**config.mk**
```make
export PLATFORM = asap7
export DESIGN_NAME = systolic_skew_feeder
export DESIGN_NICKNAME = d
export VERILOG_FILES = /design/src/rtl/systolic_skew_feeder.sv
export SDC_FILE = /design/constraint.sdc
export NUM_CORES = 1
export LEC_CHECK = 0
export BUFFER_PORTS_ARGS = -buffer_cell BUFx4_ASAP7_75t_R
export CAP_MARGIN = 15
export CORE_MARGIN = 1
export CORE_UTILIZATION = 30
export CORNER = TC
export DETAILED_ROUTE_END_ITERATION = 6
export SLEW_MARGIN = 25
export SYNTH_ARGS = -nofsm -noshare
export SYNTH_HDL_FRONTEND = slang
export SYNTH_SLANG_ARGS = --single-unit
```
**constraint.sdc**
```tcl
# times in ps, capacitances in fF
create_clock -name clk -period 690 [get_ports clk]
set_clock_uncertainty 10 [all_clocks]
set_input_delay 103.5 -clock clk [delete_from_list [all_inputs] [get_ports clk]]
set_output_delay 103.5 -clock clk [all_outputs]
set_load 2 [all_outputs]
```
**src/rtl/systolic_skew_feeder.sv**
```systemverilog
// Skews a DEPTH-word block into a systolic array one row per cycle, then drains and requests the next block.
// Optional sticky overrun flag: define SKEW_FEEDER_OVERRUN_EN.
module systolic_skew_feeder #(
    parameter int unsigned PE_DATA_WIDTH = 16,
    parameter int unsigned DEPTH         = 4,
    parameter int unsigned DRAIN         = 4
) (
    input  logic                             clk,
    input  logic                             reset,
    input  logic [PE_DATA_WIDTH*DEPTH-1:0]   data_in,
    input  logic                             data_valid,
    input  logic                             loader_done,
    output logic [PE_DATA_WIDTH*DEPTH-1:0]   pe_row_data,
    output logic [DEPTH-1:0]                 pe_row_valid,
    output logic                             tpu_ready,
    output logic                             all_done,
    output logic                             overrun
);

    localparam int unsigned BW  = PE_DATA_WIDTH * DEPTH;
    localparam int unsigned FCW = (DEPTH > 1) ? $clog2(DEPTH) : 1;
    localparam int unsigned DCW = (DRAIN > 1) ? $clog2(DRAIN) : 1;
    localparam logic [FCW-1:0] FEED_LAST  = FCW'(DEPTH - 1);
    localparam logic [DCW-1:0] DRAIN_LAST = DCW'(DRAIN - 1);

    typedef enum logic [1:0] {
        S_IDLE  = 2'd0,
        S_FEED  = 2'd1,
        S_DRAIN = 2'd2,
        S_READY = 2'd3
    } state_e;

    state_e           state_q, state_d;
    logic [BW-1:0]    buf_q, buf_d;
    logic [FCW-1:0]   feed_cnt_q, feed_cnt_d;
    logic [DCW-1:0]   drain_cnt_q, drain_cnt_d;
    logic             dv_q;
    logic             done_pending_q, done_pending_d;
    logic [BW-1:0]    pe_row_data_q, pe_row_data_d;
    logic [DEPTH-1:0] pe_row_valid_q, pe_row_valid_d;
    logic             tpu_ready_q, tpu_ready_d;
    logic             all_done_q, all_done_d;
    logic             rise;

    // Only a low-to-high transition of the valid level counts as a new block
    assign rise = data_valid & ~dv_q;

    always_ff @(posedge clk) begin
        if (reset) begin
            state_q <= S_IDLE;
        end else begin
            state_q <= state_d;
        end
    end

    always_comb begin
        state_d     = state_q;
        buf_d       = buf_q;
        feed_cnt_d  = feed_cnt_q;
        drain_cnt_d = drain_cnt_q;
        case (state_q)
            S_IDLE: begin
                if (rise) begin
                    state_d    = S_FEED;
                    buf_d      = data_in;
                    feed_cnt_d = '0;
                end
            end
            S_FEED: begin
                if (feed_cnt_q == FEED_LAST) begin
                    state_d     = S_DRAIN;
                    drain_cnt_d = '0;
                end else begin
                    feed_cnt_d = feed_cnt_q + FCW'(1);
                end
            end
            S_DRAIN: begin
                if (drain_cnt_q == DRAIN_LAST) begin
                    state_d = S_READY;
                end else begin
                    drain_cnt_d = drain_cnt_q + DCW'(1);
                end
            end
            S_READY: state_d = S_IDLE;
            default: state_d = S_IDLE;
        endcase
    end

    always_comb begin
        pe_row_data_d  = '0;
        pe_row_valid_d = '0;
        tpu_ready_d    = 1'b0;
        all_done_d     = all_done_q;
        done_pending_d = done_pending_q | loader_done;
        case (state_q)
            S_IDLE: begin
                // A new block wins over completion; a pending done is kept for its end
                if (rise) begin
                    all_done_d = 1'b0;
                end else if (done_pending_d) begin
                    all_done_d     = 1'b1;
                    done_pending_d = 1'b0;
                end
            end
            S_FEED: begin
                for (int unsigned r = 0; r < DEPTH; r++) begin
                    if (FCW'(r) == feed_cnt_q) begin
                        pe_row_valid_d[r] = 1'b1;
                        pe_row_data_d[r*PE_DATA_WIDTH +: PE_DATA_WIDTH] =
                            buf_q[r*PE_DATA_WIDTH +: PE_DATA_WIDTH];
                    end
                end
            end
            S_READY: tpu_ready_d = 1'b1;
            default: ;
        endcase
    end

    always_ff @(posedge clk) begin
        if (reset) begin
            buf_q          <= '0;
            feed_cnt_q     <= '0;
            drain_cnt_q    <= '0;
            dv_q           <= 1'b0;
            done_pending_q <= 1'b0;
            pe_row_data_q  <= '0;
            pe_row_valid_q <= '0;
            tpu_ready_q    <= 1'b0;
            all_done_q     <= 1'b0;
        end else begin
            buf_q          <= buf_d;
            feed_cnt_q     <= feed_cnt_d;
            drain_cnt_q    <= drain_cnt_d;
            dv_q           <= data_valid;
            done_pending_q <= done_pending_d;
            pe_row_data_q  <= pe_row_data_d;
            pe_row_valid_q <= pe_row_valid_d;
            tpu_ready_q    <= tpu_ready_d;
            all_done_q     <= all_done_d;
        end
    end

    assign pe_row_data  = pe_row_data_q;
    assign pe_row_valid = pe_row_valid_q;
    assign tpu_ready    = tpu_ready_q;
    assign all_done     = all_done_q;

`ifdef SKEW_FEEDER_OVERRUN_EN
    logic overrun_q, overrun_d;

    // Sticky record of any block edge that arrived while busy
    always_comb begin
        overrun_d = overrun_q | (rise & (state_q != S_IDLE));
    end

    always_ff @(posedge clk) begin
        if (reset) begin
            overrun_q <= 1'b0;
        end else begin
            overrun_q <= overrun_d;
        end
    end

    assign overrun = overrun_q;
`else
    assign overrun = 1'b0;
`endif

endmodule

```
## Word-level counts from Yosys, hierarchy flattened

Cells that the tools add are included.

| storage, ports and cells | value |
|---|---|
| bits in registers | 142 |
| logic and storage cells | 70 |
| output and inout port bits | 71 |

| cells by class | value |
|---|---|
| bitwise gates (word level) | 8 |
| add/sub/neg operators | 2 |
| eq/ne operators | 13 |
| reduce and logical (&&, ||, !) cells | 15 |
| mux-type cells | 19 |

Operators by type and width:

| cell | count |
|---|---|
| 2-to-1 mux 2 bit | 7 |
| OR reduction 3 bit | 4 |
| != test 2 bit, second input constant | 5 |
| 2-to-1 mux 1 bit | 9 |
| AND reduction 3 bit | 3 |
| == test 2 bit, second input constant | 4 |
| case mux 2 bit (2 select lines) | 2 |
| case mux 2 bit (4 select lines) | 1 |
| NOT 1 bit | 6 |
| nonzero test 2 bit | 3 |
| adder 2 x 1 -> 2 bit, second input constant | 2 |
| == test 2 bit, first input constant | 2 |
| zero test 2 bit | 2 |
| AND reduction 2 bit | 2 |
| == test 1 x 2 -> 1 bit, first input constant | 1 |
| == test 2 x 1 -> 1 bit, second input constant | 1 |
| OR reduction 2 bit | 1 |
| AND 1 bit | 1 |
| OR 1 bit | 1 |

## Depth between registers and ports, before layout

Gate-level depths: netlist of the first run.

| depth | value |
|---|---|
| depth after elaboration | 4 |
| gate-level depth with buffers | 6 |
| depth with buffers taken out | 3 |

## Worst setup path after synthesis of the first run

Ideal clock, no wire load.

| path | value |
|---|---|
| kind | input-to-reg |
| start point | input reset |
| end point | register pe_row_data_q[22] (netlist: pe_row_data[22]) |
| data arrival time | 244.8 ps |
| buffers on the path | 3 |
| library setup time | 20.4 ps |
| stages on the path | 5 |
| slack | 414.7 ps |
| data required time | 659.6 ps |
| cell sequence | BUFx2 > OR5x1 > BUFx3 > BUFx6f > NOR2x1 |

| on the way | value |
|---|---|
| cells in the longest elaborated chain, start to end | 1 |

RTL lines:

| element | RTL line | text |
|---|---|---|
| from (decl) | 9 | `input logic reset,` |
| OR reduction 3 bit (no source line) | - |  |
| to (signal assigned) | 136 | `pe_row_data_q <= pe_row_data_d;` |
| to (decl) | 39 | `logic [BW-1:0] pe_row_data_q, pe_row_data_d;` |

No other way between the ends.
A chain may end at the register's enable or synchronous reset.

## Worst setup path after layout of the first run

| path | value |
|---|---|
| start point | register state_q[0] |
| end point | register buf_q[26] |

| on the way | value |
|---|---|
| cells in the longest elaborated chain, start to end | 2 |

RTL lines:

| element | RTL line | text |
|---|---|---|
| from (decl) | 33 | `state_e state_q, state_d;` |
| from (signal assigned) | 52 | `state_q <= state_d;` |
| zero test 2 bit | 61 | `case (state_q)` |
| AND reduction 2 bit (no source line) | - |  |
| to (signal assigned) | 131 | `buf_q <= buf_d;` |
| to (decl) | 34 | `logic [BW-1:0] buf_q, buf_d;` |

No other way between the ends.

==> results of run 1 <==
[cell families after synthesis]
logic type,share of synthesized area (%)
XOR/XNOR,0.430
AO/OA/AOI/OAI,11.7
flip-flops,55.5
other,0.0586
AND/OR/NAND/NOR,18.3
buffers and inverters,14.0
[Yosys cell counts]
cell                  instances  area (µm²)
BUFx2_ASAP7_75t_R            12       0.875
OR2x2_ASAP7_75t_R            65        5.69
BUFx6f_ASAP7_75t_R            5       0.729
OA211x2_ASAP7_75t_R          65        7.58
BUFx3_ASAP7_75t_R            12        1.05
OR4x1_ASAP7_75t_R             5       0.510
OA21x2_ASAP7_75t_R            4       0.408
AND3x1_ASAP7_75t_R            2       0.175
DFFHQNx1_ASAP7_75t_R        142        41.4
AO32x1_ASAP7_75t_R            1       0.117
AND4x2_ASAP7_75t_R            1       0.117
OR5x1_ASAP7_75t_R             2       0.233
NOR2x1_ASAP7_75t_R           64        5.60
INVx4_ASAP7_75t_R             1      0.0875
OR3x1_ASAP7_75t_R             4       0.350
AO21x1_ASAP7_75t_R            2       0.175
NAND2x1_ASAP7_75t_R           4       0.350
OA31x2_ASAP7_75t_R            1       0.219
INVx2_ASAP7_75t_R             2       0.117
TIELOx1_ASAP7_75t_R           1      0.0437
AND4x1_ASAP7_75t_R            2       0.204
INVx1_ASAP7_75t_R           144        6.30
AND2x2_ASAP7_75t_R            3       0.262
XOR2x2_ASAP7_75t_R            2       0.321
BUFx12f_ASAP7_75t_R           5        1.31
NOR2x2_ASAP7_75t_R            1       0.146
AOI21x1_ASAP7_75t_R           2       0.233
[worst reg2reg max path, delay by kind of cell, from the launching register on]
kind                   cells  stage delay (ps)
buffers and inverters      2               90
DFF                        1               99
AOI/OAI and AO/OA          1               57
and+or+nand+nor            1               62
[cell type report]
class                           count  area, µm²  share of cell area (%)
Tie cell                            1     0.0437                  0.0459
Inverter                          147       6.52                    6.83
Sequential cell                   142       41.4                    43.4
Tap cell                          116       3.38                    3.55
Timing Repair Buffer              143       15.0                    15.7
Multi-Input combinational cell    230       22.7                    23.8
Clock inverter                     11       1.71                    1.79
Clock buffer                       21       4.65                    4.88
[stage by stage]
| step | area (µm²) | total power (W) | hold WS (ps) | utilization [%] | setup WS [ps] |
|---|---|---|---|---|---|
| 3_3_place_gp | 88.1 | 0.000332 | 43.6 | 35.8 | 283 |
| 6_report | 95.4 | 0.000585 | 29.8 | 38.8 | 361 |
| 2_1_floorplan | 74.6 | 0.000321 | 42.4 | - | 415 |
| 3_5_place_dp | 88.7 | 0.000333 | 44.1 | 36.1 | 280 |
| 5_1_grt | 95.4 | 0.000601 | 27.2 | 38.8 | 348 |
| 4_1_cts | 95.1 | 0.000589 | 30.2 | 38.6 | 289 |
[power by group]
group | leakage (nW) | total, W | internal, W | switching, W
clock | 8.38 | 0.000260 | 0.000151 | 0.000108
combinational | 51.2 | 0.0000575 | 0.0000371 | 0.0000204
sequential | 31.6 | 0.000268 | 0.000260 | 0.00000817
total | 91.1 | 0.000585 | 0.000448 | 0.000137
[sequential cells by signal (all words and copies together) (netlist names)]
name and cells:
all_done 1, pe_row_data 64, tpu_ready 1, feed_cnt_q 2, state_q 2, done_pending_q 1, pe_row_valid 4, dv_q 1
drain_cnt_q 2, buf_q 64
[final timing paths]
path / slack (ps) / from / endpoint
setup / recovery: 361 / state_q[0] / buf_q[26]
hold / removal: 30 / reset / state_q[1]
setup reg to reg: 361 / state_q[0] / buf_q[26]
hold reg to reg: 39 / buf_q[61] / pe_row_data[61]
[per-layer routing]
metal | up-vias | wire length [µm] | track usage [%]
M3 | 224 | 563 | 9.19
M5 | 0 | 67 | 2.23
M6 | 0 | 0 | 0
M7 | - | 0 | 0
M2 | 2155 | 572 | 12.2
M4 | 87 | 128 | 2.89
M1 | 1917 | - | -
==> impl_metrics.tcl, run 1 <==
set metrics [dict create \
    h-tree-depth 4 \
    yosysSeqAreaShare_pct 55.5 \
    clock_tree_buf_depth 2 \
    fillerInstances 1182 \
    netlist_area_um2 74.6 \
    layout.cells.most_common "INVx1_ASAP7_75t_R" \
    netlist-cell-type-count 27 \
    die_height_um 17.8 \
    critical_path.max_stage_delay_ps 99 \
    tightest_slew_margin_relative_to_the_limit_pct 33.0 \
    cts_inserted_buffers 17 \
    numPortBuffers 137 \
    detail_route.drc_violations 0 \
    drt_first_pass_iters 2 \
    gpl.final_weighted_congestion 0.507 \
    dieWidth_um 17.8 \
    cts_hold_buf 0 \
    worst_setup_path_end_kind "flip-flop" \
    start_kind "flip-flop" \
    route.detailed.vias_per_inst 5.40 \
    vias_in_the_first_global_route 4365 \
    wl_per_cell_um 1.64 \
    layout-area-overhead-vs-synth_pct 27.9 \
    rsz0062_at_grt "false" \
    setup_viol 0 \
    cts_repair_resize_count 0 \
    die_area_um2 316 \
    clk_transition_reported_paths_ps 16 \
    criticalPathCategory "reg -> reg" \
    coreArea_um2 246 \
    power.static_leakage_nw 91.1 \
    share_of_final_layout_standard_cells_stronger_than_drive_strength_1_pct 46.2 \
    cts_root_buf "BUFx4_ASAP7_75t_R" \
    critical_path.top_delay_family "flip-flops" \
    fin_cells 811 \
    drt_first_iter_violations 111 \
    worst_path_required_ps 754 \
    postSynthNetCount 622 \
    critical_path.cell_chain "INVx1 -> OR3x1 -> BUFx3 -> OA211x2" \
    hold_viol 0 \
    timing_max_transition_violations_final 0 \
    instance_count_on_the_critical_path 4 \
    max_freq_mhz 3040 \
    run_status "complete, no violations" \
    holdPathStages 2 \
    setup_tns_ps 0 \
    worst_path_max_delay_cell "DFFHQNx1_ASAP7_75t_R" \
    cp_num_buf_inv 2 \
    min-delay-path-class "in -> reg" \
    final_antenna_net_count 0 \
    diodes 0 \
    grtUsageTotal_pct 5.33 \
    io_pins 139 \
    postSynthAreaPerCell_um2 0.135 \
    path_max_fanout 33 \
    hpwlAfterDp_um 923 \
    synth.yosys.warnings 1 \
    tightestPinTransition_ps 214 \
    postSynthRegisterBits 142 \
    worst_ep_arrival_time_ps 393 \
    grt_pass1_wl_um 2130 \
    floorplan.initialDensity_pct 30.3 \
    clock-sinks 142 \
    worst_skew_pair.late_latency_ps 86 \
    reg2reg_depth 4 \
    postSynthCellCount 554 \
    drv_cap 0 \
    grt_max_degree 71 \
    vias 4383 \
    placement_rows 58 \
    layout.cells.most_common_list "INVx1_ASAP7_75t_R (143), DFFHQNx1_ASAP7_75t_R (142), BUFx4_ASAP7_75t_R (138), OR2x2_ASAP7_75t_R (65), OA211x2_ASAP7_75t_R (65)" \
    grt-ovfl-total 0 \
    pwr_density_nw_per_um2 6130 \
    finalWirelength_um 1330 \
    worst_ir_drop_vdd_mv 1.80 \
    number_of_setup_buffers_added_after_cts 0 \
    fin_crit_sh_pct 47.7 \
    tritoncts "built" \
    period_needed_ps 329 \
    dpl.cell_count 777 \
    nNetsFinal 750 \
]
Power figures use the tool's default switching activity.
==> run 2: changes to the inputs <==
--- a/config.mk
+++ b/config.mk
@@ -5,6 +5,7 @@
 export SDC_FILE = /design/constraint.sdc
 export NUM_CORES = 1
 export LEC_CHECK = 0
+export ABC_AREA = 1
 export BUFFER_PORTS_ARGS = -buffer_cell BUFx4_ASAP7_75t_R
 export CAP_MARGIN = 15
 export CORE_MARGIN = 1
==> constraint.sdc (replaced) <==
# times in ps, capacitances in fF
create_clock -name clk -period 340 [get_ports clk]
set_clock_uncertainty 10 [all_clocks]
set_input_delay 51 -clock clk [delete_from_list [all_inputs] [get_ports clk]]
set_output_delay 51 -clock clk [all_outputs]
set_load 2 [all_outputs]
==> run 2 against run 1 <==
Against the previous run: global-route usage is 0.33 points higher; critical path depth stayed put; synthesized cell count is 12% higher; count of clock-buffer cells in the layout is 1 higher; cell area is 16% higher; total power is 99% higher; sequential power is 96% higher; first-iteration DRC count is 36% lower; setup slack worse by 280 ps; area after synthesis is 12% higher; core utilization is 1.5 points higher; critical path type unchanged; largest power group unchanged; highest routed layer unchanged.
==> impl_metrics.tcl, run 2 <==
set metrics [dict create \
    reg2reg_depth 4 \
    share_of_final_layout_standard_cells_stronger_than_drive_strength_1_pct 39.8 \
    fin_cells 961 \
    holdPathStages 4 \
    clock-sinks 142 \
    hpwlAfterDp_um 1000 \
    postSynthCellCount 618 \
    h-tree-depth 4 \
    power.static_leakage_nw 109 \
    fillerInstances 1273 \
    post-synth-top-count-cell "DFFHQNx1_ASAP7_75t_R" \
    grt-ovfl-total 0 \
    cts_repair_resize_count 0 \
    timing_endpoint_of_the_critical_path "buf_q[37]" \
    hold_path_startpoint "data_in[18]" \
    grt_pass1_wl_um 2490 \
    tritoncts "built" \
    detailroute.wirelength.m4_um 126 \
    timing_max_transition_violations_final 0 \
    setup_tns_ps 0 \
    die_area_um2 349 \
    placement_rows 61 \
    route.detailed.vias_per_inst 5.38 \
    wl_m3_um 688 \
    nNetsFinal 895 \
    die_height_um 18.7 \
    postSynthAreaPerCell_um2 0.135 \
    hold_viol 0 \
    cts_root_buf "BUFx4_ASAP7_75t_R" \
    vias_in_the_first_global_route 5249 \
    whs_ps 2.86 \
    run_status "complete, no violations" \
    grt_max_degree 69 \
    worst_setup_path_end_kind "flip-flop" \
    drv_cap 0 \
    tightestPinTransition_ps 155 \
    postSynthRegisterBits 142 \
    postSynthNetCount 686 \
    gpl.final_weighted_congestion 0.502 \
    final_antenna_net_count 0 \
    floorplan.initialDensity_pct 30.5 \
    numPortBuffers 137 \
    worst_ep_arrival_time_ps 313 \
    criticalPathCategory "reg -> reg" \
    diodes 0 \
    wl_per_cell_um 1.60 \
    pwr_density_nw_per_um2 10500 \
    synthDominantCellAreaShare_pct 49.5 \
    seqCellArea_um2 41.4 \
    fin_crit_sh_pct 76.0 \
    drt_first_iter_violations 71 \
    synth_flop_type "DFFHQNx1_ASAP7_75t_R" \
    drt_first_pass_iters 2 \
    finalWirelength_um 1540 \
    async_flop_share_pct 0 \
    multiInputGateArea_um2 33.0 \
    ys_top_cells_by_count "DFFHQNx1_ASAP7_75t_R (142), INVx1_ASAP7_75t_R (141), NAND2x1_ASAP7_75t_R (73)" \
    startpoint "state_q[1]" \
    clock_tree_buf_depth 2 \
    netlist_area_um2 83.6 \
    worst_skew_pair.late_latency_ps 86 \
    yosys.area.top_type "DFFHQNx1_ASAP7_75t_R" \
    min-delay-path-class "in -> reg" \
    layout.cells.most_common "DFFHQNx1_ASAP7_75t_R" \
    terminus_of_the_critical_flop_to_flop_path "buf_q[37]" \
    layout.cells.most_common_list "DFFHQNx1_ASAP7_75t_R (142), INVx1_ASAP7_75t_R (141), BUFx4_ASAP7_75t_R (138), BUFx2_ASAP7_75t_R (80), NAND2x1_ASAP7_75t_R (73)" \
    io_pins 139 \
    vias 5166 \
    synth.yosys.warnings 1 \
    netlist-cell-type-count 23 \
    rsz0062_at_grt "false" \
    m2_length_um 657 \
    cts_inserted_buffers 17 \
    clk_transition_reported_paths_ps 16 \
    yosysSeqAreaShare_pct 49.5 \
    setup_viol 0 \
    worst_path_required_ps 395 \
    dpl.cell_count 850 \
    max_freq_mhz 3870 \
    grtUsageTotal_pct 5.66 \
    detail_route.drc_violations 0 \
    setup_slack_of_the_most_critical_reg_to_reg_path_ps 82 \
    path_max_fanout 68 \
    layout-area-overhead-vs-synth_pct 31.9 \
    period_needed_ps 258 \
    timing.rr.start "state_q[1]" \
    dieWidth_um 18.7 \
    worst_ir_drop_vdd_mv 3.69 \
    tightest_slew_margin_relative_to_the_limit_pct 51.5 \
    coreArea_um2 274 \
    synth.area.top_cells "DFFHQNx1_ASAP7_75t_R (50%), AOI21x1_ASAP7_75t_R (9.3%), OAI21x1_ASAP7_75t_R (9.3%)" \
    start_kind "flip-flop" \
]
-- run 2: cell count changes after synthesis, sizes merged, moves of 63 or more --
cell / previous run / this run
AND2: 3 / 66
AOI21: 2 / 67
NAND2: 4 / 76
OA211: 65 / 0
OAI21: 0 / 67
OR2: 65 / 1
-- run 2: layout make-up --
| class | count | share of cell area (%) |
|---|---|---|
| tap | 122 | 3.23 |
| multi-input combinational | 299 | 30.0 |
| clock buffer | 22 | 4.19 |
| inverter | 143 | 5.72 |
| tie | 1 | 0.0397 |
| clock inverter | 9 | 0.767 |
| sequential | 142 | 37.5 |
| timing repair buffer | 223 | 18.5 |
-- run 2: worst min path at each step --
stage          slack, ps   endpoint
6_report               3  buf_q[18]
5_1_grt             0.07  buf_q[42]
4_1_cts                2  buf_q[25]
3_5_place_dp          53  buf_q[35]
3_3_place_gp          52  buf_q[17]
2_1_floorplan         48       dv_q
-- run 2: critical path, stage by stage (launching register included) --
cell and delay (ps):
DFFHQNx1_ASAP7_75t_R 75, NAND2x2_ASAP7_75t_R 29, BUFx6f_ASAP7_75t_R 75, OAI21x1_ASAP7_75t_R 23, AOI21x1_ASAP7_75t_R 14
-- run 2: kinds of logic (layout without fill, tap and decap cells) --
group	Yosys count	count (layout)	share of synthesized area [%]
compound gates	140	140	19.6
buf+inv	176	397	10.9
flops	142	142	49.5
other cells	1	1	0.0523
simple gates	159	159	19.9
-- run 2: repair_timing --
item                                   4_1_cts  5_1_grt
setup buffers                                0        0
endpoints found under the hold margin       69       12
hold buffers                                68       12
-- run 2: report_power, final --
part	switching [W]	total [W]	internal, W	leakage, nW
Sequential	0.00000573	0.000525	0.000519	31.4
Clock	0.000207	0.000504	0.000298	8.00
Combinational	0.0000777	0.000133	0.0000554	69.6
Total	0.000290	0.00116	0.000872	109
-- run 2: metrics by stage --
step	util (%)	setup WS (ps)	cell area (µm²)	total power (W)
3_3_place_gp	36.1	80.2	99.0	0.000660
4_1_cts	39.9	77.3	109	0.00117
2_1_floorplan	-	101	83.6	0.000628
6_report	40.3	81.6	110	0.00116
3_5_place_dp	36.1	77.1	99.0	0.000660
5_1_grt	40.3	67.0	110	0.00120
-- run 2: per-layer routing --
metal	vias to the layer above	global-route usage (%)	part of all wire, %
M4	71	2.59	8.2
M7	-	0	0
M6	0	0	0
M3	207	10.6	45
M2	2638	12.7	43
M1	2250	-	-
M5	0	2.02	4.0
==> run 3: changes to the inputs <==
==> constraint.sdc (replaced) <==
# times in ps, capacitances in fF
create_clock -name clk -period 270 [get_ports clk]
set_clock_uncertainty 10 [all_clocks]
set_input_delay 40.5 -clock clk [delete_from_list [all_inputs] [get_ports clk]]
set_output_delay 40.5 -clock clk [all_outputs]
set_load 2 [all_outputs]
==> run 3 against run 2 <==
Against the previous run: core utilization increased by 1.9 points; cell count increased by 6.1%; maximum frequency increased by 4.7%; critical path depth unchanged; routed wire length increased by 2.0%.
==> impl_metrics.tcl, run 3 (synthesis results as in run 2) <==
set metrics [dict create \
    dieWidth_um 18.7 \
    vias 5442 \
    h-tree-depth 4 \
    min-delay-path-class "in -> reg" \
    worst_ep_arrival_time_ps 314 \
    wl_m3_um 722 \
    detailroute.wirelength.m4_um 121 \
    setup_viol 0 \
    numPortBuffers 137 \
    tritoncts "built" \
    cts_root_buf "BUFx4_ASAP7_75t_R" \
    preCtsSetupSlack_ps 26.4 \
    floorplan.initialDensity_pct 30.5 \
    worst_path_max_delay_cell "DFFHQNx1_ASAP7_75t_R" \
    m2_length_um 662 \
    timing_max_transition_violations_final 0 \
    hold_viol 0 \
    wl_per_cell_um 1.54 \
    die_height_um 18.7 \
    clock-sinks 142 \
    critical_path.cell_chain "NOR2x2 -> NAND2x2 -> NOR2x2 -> AND2x2" \
    clk_transition_reported_paths_ps 15 \
    final_setup_slack_of_the_worst_path_ps 23.2 \
    setup_tns_ps 0 \
    io_pins 139 \
    criticalPathCategory "reg -> reg" \
    max_freq_mhz 4050 \
    layout.cell_area.non_filler_um2 116 \
    layout.cells.most_common_list "DFFHQNx1_ASAP7_75t_R (142), INVx1_ASAP7_75t_R (141), BUFx4_ASAP7_75t_R (138), BUFx2_ASAP7_75t_R (135), NAND2x1_ASAP7_75t_R (73)" \
    rsz0062_at_grt "false" \
    worst_skew_pair.late_latency_ps 83 \
    power.static_leakage_nw 115 \
    placement_rows 61 \
    coreArea_um2 274 \
    cts_repair_resize_count 0 \
    grt_max_degree 69 \
    critical_path.top_delay_family "simple AND/OR/NAND/NOR gates" \
    grt_pass1_wl_um 2550 \
    dpl.cell_count 854 \
    cpMostUsedCell "NOR2x2_ASAP7_75t_R" \
    final_antenna_net_count 0 \
    power_w 0.00154 \
    fin_cells 1020 \
    finalWirelength_um 1570 \
    setup_slack_of_the_most_critical_reg_to_reg_path_ps 23 \
    cts_hold_buf 135 \
    cts_inserted_buffers 17 \
    vias_in_the_first_global_route 5518 \
    cp_num_buf_inv 0 \
    grt-ovfl-total 0 \
    fin_crit_sh_pct 91.4 \
    critical_path.max_stage_delay_ps 76 \
    nNetsFinal 954 \
    drt_first_pass_iters 3 \
    path_max_fanout 17 \
    worst_ir_drop_vdd_mv 7.96 \
    layout.cells.most_common "DFFHQNx1_ASAP7_75t_R" \
    drv_cap 0 \
    hpwlAfterDp_um 1030 \
    period_needed_ps 247 \
    gpl.final_weighted_congestion 0.504 \
    run_status "complete, no violations" \
    layout-area-overhead-vs-synth_pct 38.1 \
    tightest_slew_margin_relative_to_the_limit_pct 63.7 \
    grtUsageTotal_pct 5.79 \
    tightestPinTransition_ps 116 \
    route.detailed.vias_per_inst 5.34 \
    number_of_setup_buffers_added_after_cts 0 \
    worst_path_required_ps 337 \
    die_area_um2 349 \
    drt_first_iter_violations 63 \
    pwr_density_nw_per_um2 13400 \
    clock_tree_buf_depth 2 \
    start_kind "flip-flop" \
    share_of_final_layout_standard_cells_stronger_than_drive_strength_1_pct 43.8 \
    worst_setup_path_end_kind "flip-flop" \
    detail_route.drc_violations 0 \
    diodes 0 \
    placedInstanceArea_um2 99.6 \
]
[run 3: changes by cell type in the layout (fill, tap and decap cells not counted), sizes merged]
cell  change
BUF      +65
INV       -6
[run 3: cell type report]
type                    instances  area [µm²]
fillers                      1292         158
flip-flops and latches        142        41.4
multi-input cells             299        33.0
repair buffers                282        25.0
inverters                     143        6.31
clock buffers                  28        5.82
well taps                     122        3.56
clock inverters                 3       0.277
tie cells                       1      0.0437
[run 3: routing by layer]
layer	vias to the layer above	global-route usage [%]	share of wire, %
M2	2793	12.6	42
M4	68	2.51	7.7
M7	-	0	0
M1	2368	-	-
M3	211	11.4	46
M5	2	1.85	3.8
M6	0	0	0
[run 3: path summary, 6_finish.rpt]
kind | start | end | cells past startpoint
setup / recovery | state_q[0] | pe_row_data[49] | 4
hold / removal | reset | tpu_ready | 4
setup reg to reg | state_q[0] | pe_row_data[49] | 4
hold reg to reg | buf_q[53] | pe_row_data[53] | 2
[run 3: power breakdown]
part,internal (W),leakage [nW],switching (W)
Clock,0.000451,9.05,0.000250
Sequential,0.000654,31.4,0.00000687
Combinational,0.0000816,74.5,0.000102
[run 3: worst register-to-register path: cells and delay by family, from the launching register on]
kind | cells | stage delay (ps)
flops | 1 | 76
simple gates | 4 | 155
[run 3: per-stage QoR]
stage,util [%],hold slack [ps]
6_report,42.2,4.98
5_1_grt,42.2,1.36
4_1_cts,42.2,1.43
3_5_place_dp,36.3,52.9
3_3_place_gp,36.3,52.3
2_1_floorplan,-,37.5
